### src/rtl/alu_issue_stage.sv
// Decode/issue stage for the 64-bit ALU: RAW scoreboard with writeback bypass, one registered issue slot.
// Latency 1 cycle accept->out_valid; stalls fetch when the slot is held or a source register is busy.
module alu_issue_stage #(
   parameter int XLEN  = 64,
   parameter int IMM_W = 16
) (
   input  logic            clk,
   input  logic            rst_n,
   input  logic            in_valid,
   output logic            in_ready,
   input  logic [31:0]     in_instr,
   output logic [4:0]      rf_raddr1,
   output logic [4:0]      rf_raddr2,
   input  logic [XLEN-1:0] rf_rdata1,
   input  logic [XLEN-1:0] rf_rdata2,
   input  logic            wb_valid,
   input  logic [4:0]      wb_rd,
   input  logic [XLEN-1:0] wb_data,
   output logic            out_valid,
   input  logic            out_ready,
   output logic [3:0]      out_alu_sel,
   output logic [XLEN-1:0] out_src1,
   output logic [XLEN-1:0] out_src2,
   output logic [4:0]      out_rd,
   output logic            out_illegal
);

   typedef struct packed {
      logic [3:0]      alu_sel;
      logic [XLEN-1:0] src1;
      logic [XLEN-1:0] src2;
      logic [4:0]      rd;
      logic            illegal;
   } issue_t;

   logic [5:0]       opcode;
   logic [4:0]       rd, rs1, rs2;
   logic [IMM_W-1:0] imm;
   logic [XLEN-1:0]  rs1_val, rs2_val, imm_ext;
   logic             is_reg, is_imm, is_mov, zext;
   logic             use_rs1, use_rs2;
   logic             byp1, byp2, blk1, blk2;
   logic             hazard, accept;
   logic [31:0]      busy;
   logic             valid_q;
   issue_t           slot_q, slot_d;

   assign opcode    = in_instr[31:26];
   assign rd        = in_instr[25:21];
   assign rs1       = in_instr[20:16];
   assign rs2       = in_instr[15:11];
   assign imm       = in_instr[IMM_W-1:0];
   assign rf_raddr1 = rs1;
   assign rf_raddr2 = rs2;

   assign is_reg  = (opcode <= 6'h06);
   assign is_imm  = (opcode >= 6'h08) && (opcode <= 6'h0E);
   assign is_mov  = (opcode == 6'h0F);
   assign zext    = (opcode >= 6'h0A) && (opcode <= 6'h0C);
   assign use_rs1 = is_reg || is_imm || is_mov;
   assign use_rs2 = is_reg;

   assign imm_ext = zext ? {{(XLEN-IMM_W){1'b0}}, imm}
                         : {{(XLEN-IMM_W){imm[IMM_W-1]}}, imm};

   // r0 never bypasses and always reads as zero, whatever the register file returns
   assign byp1    = wb_valid && (wb_rd == rs1) && (rs1 != 5'd0);
   assign byp2    = wb_valid && (wb_rd == rs2) && (rs2 != 5'd0);
   assign rs1_val = (rs1 == 5'd0) ? '0 : (byp1 ? wb_data : rf_rdata1);
   assign rs2_val = (rs2 == 5'd0) ? '0 : (byp2 ? wb_data : rf_rdata2);

   assign blk1 = busy[rs1] && !(wb_valid && (wb_rd == rs1));
   assign blk2 = busy[rs2] && !(wb_valid && (wb_rd == rs2));

   assign hazard   = in_valid && ((use_rs1 && blk1) || (use_rs2 && blk2));
   assign in_ready = (!valid_q || out_ready) && !hazard;
   assign accept   = in_valid && in_ready;

   always_comb begin
      slot_d         = '0;
      slot_d.alu_sel = 4'hF;
      slot_d.rd      = rd;
      slot_d.illegal = 1'b1;
      if (is_reg) begin
         slot_d.alu_sel = opcode[3:0];
         slot_d.src1    = rs1_val;
         slot_d.src2    = rs2_val;
         slot_d.illegal = 1'b0;
      end else if (is_imm) begin
         slot_d.alu_sel = {1'b0, opcode[2:0]};
         slot_d.src1    = rs1_val;
         slot_d.src2    = imm_ext;
         slot_d.illegal = 1'b0;
      end else if (is_mov) begin
         slot_d.src1    = rs1_val;
         slot_d.illegal = 1'b0;
      end
   end

   // set takes priority over a same-cycle writeback clear; bit 0 stays cleared
   always_ff @(posedge clk or negedge rst_n) begin
      if (!rst_n) begin
         busy <= '0;
      end else begin
         for (int i = 1; i < 32; i++) begin
            if (accept && use_rs1 && (rd == 5'(i)))
               busy[i] <= 1'b1;
            else if (wb_valid && (wb_rd == 5'(i)))
               busy[i] <= 1'b0;
         end
      end
   end

   always_ff @(posedge clk or negedge rst_n) begin
      if (!rst_n) begin
         valid_q <= 1'b0;
         slot_q  <= '0;
      end else if (accept) begin
         valid_q <= 1'b1;
         slot_q  <= slot_d;
      end else if (out_ready) begin
         valid_q <= 1'b0;
      end
   end

   assign out_valid   = valid_q;
   assign out_alu_sel = slot_q.alu_sel;
   assign out_src1    = slot_q.src1;
   assign out_src2    = slot_q.src2;
   assign out_rd      = slot_q.rd;
   assign out_illegal = slot_q.illegal;

endmodule
### config.mk
export PLATFORM = ihp-sg13g2
export DESIGN_NAME = alu_issue_stage
export DESIGN_NICKNAME = d
export VERILOG_FILES = /design/src/rtl/alu_issue_stage.sv
export SDC_FILE = /design/constraint.sdc
export NUM_CORES = 1
export LEC_CHECK = 0
export BUFFER_PORTS_ARGS = -buffer_cell sg13g2_buf_4
export CORE_UTILIZATION = 30
export CTS_BUF_LIST = sg13g2_buf_4 sg13g2_buf_8
export DETAILED_ROUTE_END_ITERATION = 10
export GPL_ROUTABILITY_DRIVEN = 0
export HOLD_SLACK_MARGIN = 0.12
export SYNTH_ARGS = -nofsm -noshare
export SYNTH_HDL_FRONTEND = slang
export SYNTH_SLANG_ARGS = --single-unit
### constraint.sdc
create_clock -name clk -period 2.3 [get_ports clk]
set_input_delay 0.46 -clock clk [delete_from_list [all_inputs] [get_ports clk]]
set_output_delay 0.46 -clock clk [all_outputs]
set_load 0.01 [all_outputs]
==> results.cfg <==
[floorplan]
tap_cells = 0
io_pins = 384
design.core.area_mm2 = 0.07317
die_area_mm2 = 0.09488
die_y_um = 308.0
die_w_um = 308.0
rows = 71
initial_core_util = 0.3056

[route]
firstDrtPassIters = 5
via_per_inst = 6.280
vias = 12520
routed_wl_mm = 69.50
drc = 0
ant_nets = 0
wl_per_cell_um = 34.86
drt-initial-drc-count = 849

[final_layout]
syn_to_final_growth_pct = 33.36
fin_util = 0.4076
n_antenna_cell = 0
nets = 2220
drive_above_1_share = 0.2362

[clocking]
tritoncts = built
root_buffer = buf_8
cts_sinks = 170
clk_pin_slew_ns = 0.02
cts_buffers = 49
cts_resized = 0
htreeDepth = 5
hold_buffers = 0
clk_latency_ns = 0.32
cts_buffer_depth = 3

[yosys]
synth_most_common_cell = dfrbpq_1
synth_top_cell_by_area = dfrbpq_1
yosysSeqAreaShare = 0.3724
yosys_warnings = 1
yosys.cell_types.count = 31
avgSynthCellArea_um2 = 15.31
syn_nets = 1695
synth_area_leaders = dfrbpq_1, mux2_1, and3_1, o21ai_1, nand2_1
synth_common_cells = dfrbpq_1, nand2_1, o21ai_1
syn_inst = 1461
synth_ff_type = dfrbpq_1
synth.top_cell.area_share = 0.3724
syn_area_mm2 = 0.02236
synth-seq-cells = 170

[sta]
clock_skew_ns = 0.01071
rsz0062_at_grt = no
worst_pin_slew_ns = 0.3209
maxSlewViolCount = 0
timing.final.crit_share = 0.9443
drv_fanout = 1
hold_ws_ns = 0.3170
setup_ws_ns = 0.1281
max_slew_margin = 0.8720
fin_crit_ns = 2.172
finalSetupViolCount = 0
fmax_mhz = 460.4
finalHoldViolCount = 0
tns_ns = 0

[critical_path]
path_common_cell = buf_4
critPathKind = input pin to output port
crit_path_top_delay_cell = nor4_1
worstPathMaxFanout = 8
cp.required_ns = 1.84
cp.arrival_ns = 1.71
critPathMaxStageDelay_ns = 0.26
worstSetupStartpointType = input pin
path_cells = buf_4 > buf_2 > mux4_1 > nor3_1 > nor4_1 > and4_1 > a21o_1 > a21oi_1 > buf_4
r2r_setup_slack_ns = 0.51
end_kind = output port

[placement]
dpl.hpwl_mm = 58.03
dp_slack_ns = 0.01348
io_buffers = 383

[power_and_ir_drop]
ir_worst_vdd_mv = 9.895
p_leak_nw = 2923
powerDensity_mw_per_mm2 = 329.9
p_total_w = 0.009840

[global_routing]
grt_antenna_before_repair = 0
grt_overflow = 0
grt_pass1_wl_mm = 99.60
grt.total_usage = 0.09292
grt_max_degree = 17
grt_pass1_vias = 12760

[status]
violations = fanout limit
status = finished with violations

[worst_hold_path]
hold_class = flip-flop to flip-flop

[flow_run]
max-cap-violations = 0
[through the flow]
step | cells | cell area, µm²
floorplan | 1461 | 22360
global placement | 1932 | 28590
detailed placement | 1933 | 28600
CTS | 1992 | 29810
global route | 1994 | 29820
finish | 1994 | 29820
[cell usage in the layout (no fill, tap or decap)]
| master | count |
|---|---|
| buf_4 | 388 |
| buf_1 | 227 |
| dfrbpq_1 | 170 |
| nand2_1 | 151 |
| o21ai_1 | 146 |
| mux2_1 | 143 |
| inv_1 | 141 |
| and3_1 | 134 |
| a21oi_1 | 99 |
| a21o_1 | 81 |
| a221oi_1 | 71 |
| or3_1 | 65 |
| buf_8 | 58 |
| buf_2 | 22 |
| nand2b_1 | 15 |
| nor2_1 | 14 |
| mux4_1 | 13 |
| nor2b_1 | 12 |
| nor3_1 | 12 |
| xor2_1 | 8 |
| and2_1 | 5 |
| xnor2_1 | 3 |
| nand3_1 | 3 |
| and4_1 | 3 |
| nand4_1 | 2 |
| nor4_1 | 2 |
| a22oi_1 | 1 |
| nor2_2 | 1 |
| nand3b_1 | 1 |
| nor4_2 | 1 |
| or2_1 | 1 |
| buf_16 | 1 |
[worst max-delay path: cells and delay by family]
family,cells,cell delay [ns]
AO/OA/AOI/OAI,2,0.23
multiplexers,1,0.14
buffers and inverters,3,0.32
AND/OR/NAND/NOR,3,0.56
[layer usage]
metal | routed length [µm] | global-route usage | up-vias | part of all wire
Metal1 | - | - | 6316 | -
Metal2 | 36160 | 0.2263 | 5888 | 0.52
Metal3 | 30890 | 0.1497 | 317 | 0.44
Metal4 | 2438 | 0.002863 | 2 | 0.035
Metal5 | 14 | 0 | - | 0.00020
[logic make-up after synthesis]
group / Yosys count / synth area share
and+or+nand+nor: 422 / 0.1920
AOI/OAI and AO/OA: 398 / 0.1920
buffers and inverters: 304 / 0.09834
DFF: 170 / 0.3724
muxes: 156 / 0.1382
xor gates and xnor gates: 11 / 0.007140
[path summary, 6_finish.rpt]
check                                    startpoint                  endpoint  cells after the start
max                                    in_instr[17]                  in_ready                      9
min                        out_src2[11]$_DFFE_PN0P_  out_src2[11]$_DFFE_PN0P_                      1
max reg2reg                     busy[7]$_DFFE_PN0P_  out_src1[51]$_DFFE_PN0P_                     10
min in group asynchronous                     rst_n  out_src1[39]$_DFFE_PN0P_                      2
min reg2reg                out_src2[11]$_DFFE_PN0P_  out_src2[11]$_DFFE_PN0P_                      1
max in group asynchronous                     rst_n  out_src2[12]$_DFFE_PN0P_                      4
[power by group]
part / switching (W) / internal [W] / total (W)
combinational: 0.00106 / 0.00121 / 0.00227
clock: 0.000967 / 0.00157 / 0.00254
sequential: 0.000325 / 0.00470 / 0.00503
[state kept, by name, summed over array words and instances, names as in the netlist]
register / cells
out_src1: 64
out_src2: 64
busy: 31
out_rd: 5
out_alu_sel: 4
out_illegal: 1
out_valid: 1
[what timing repair did]
item	CTS	global route
setup endpoints to repair	0	1
setup buffers	0	2
hold endpoints to repair	0	0
[cell type report]
class	count	area, µm²
Multi-Input combinational cell	987	11840
Clock inverter	10	54.43
Timing Repair Buffer	647	7737
Clock buffer	49	1156
Sequential cell	170	8328
Inverter	131	713.1
Fill cell	4530	43350
No activity file was read; power rests on OpenSTA's default activity.
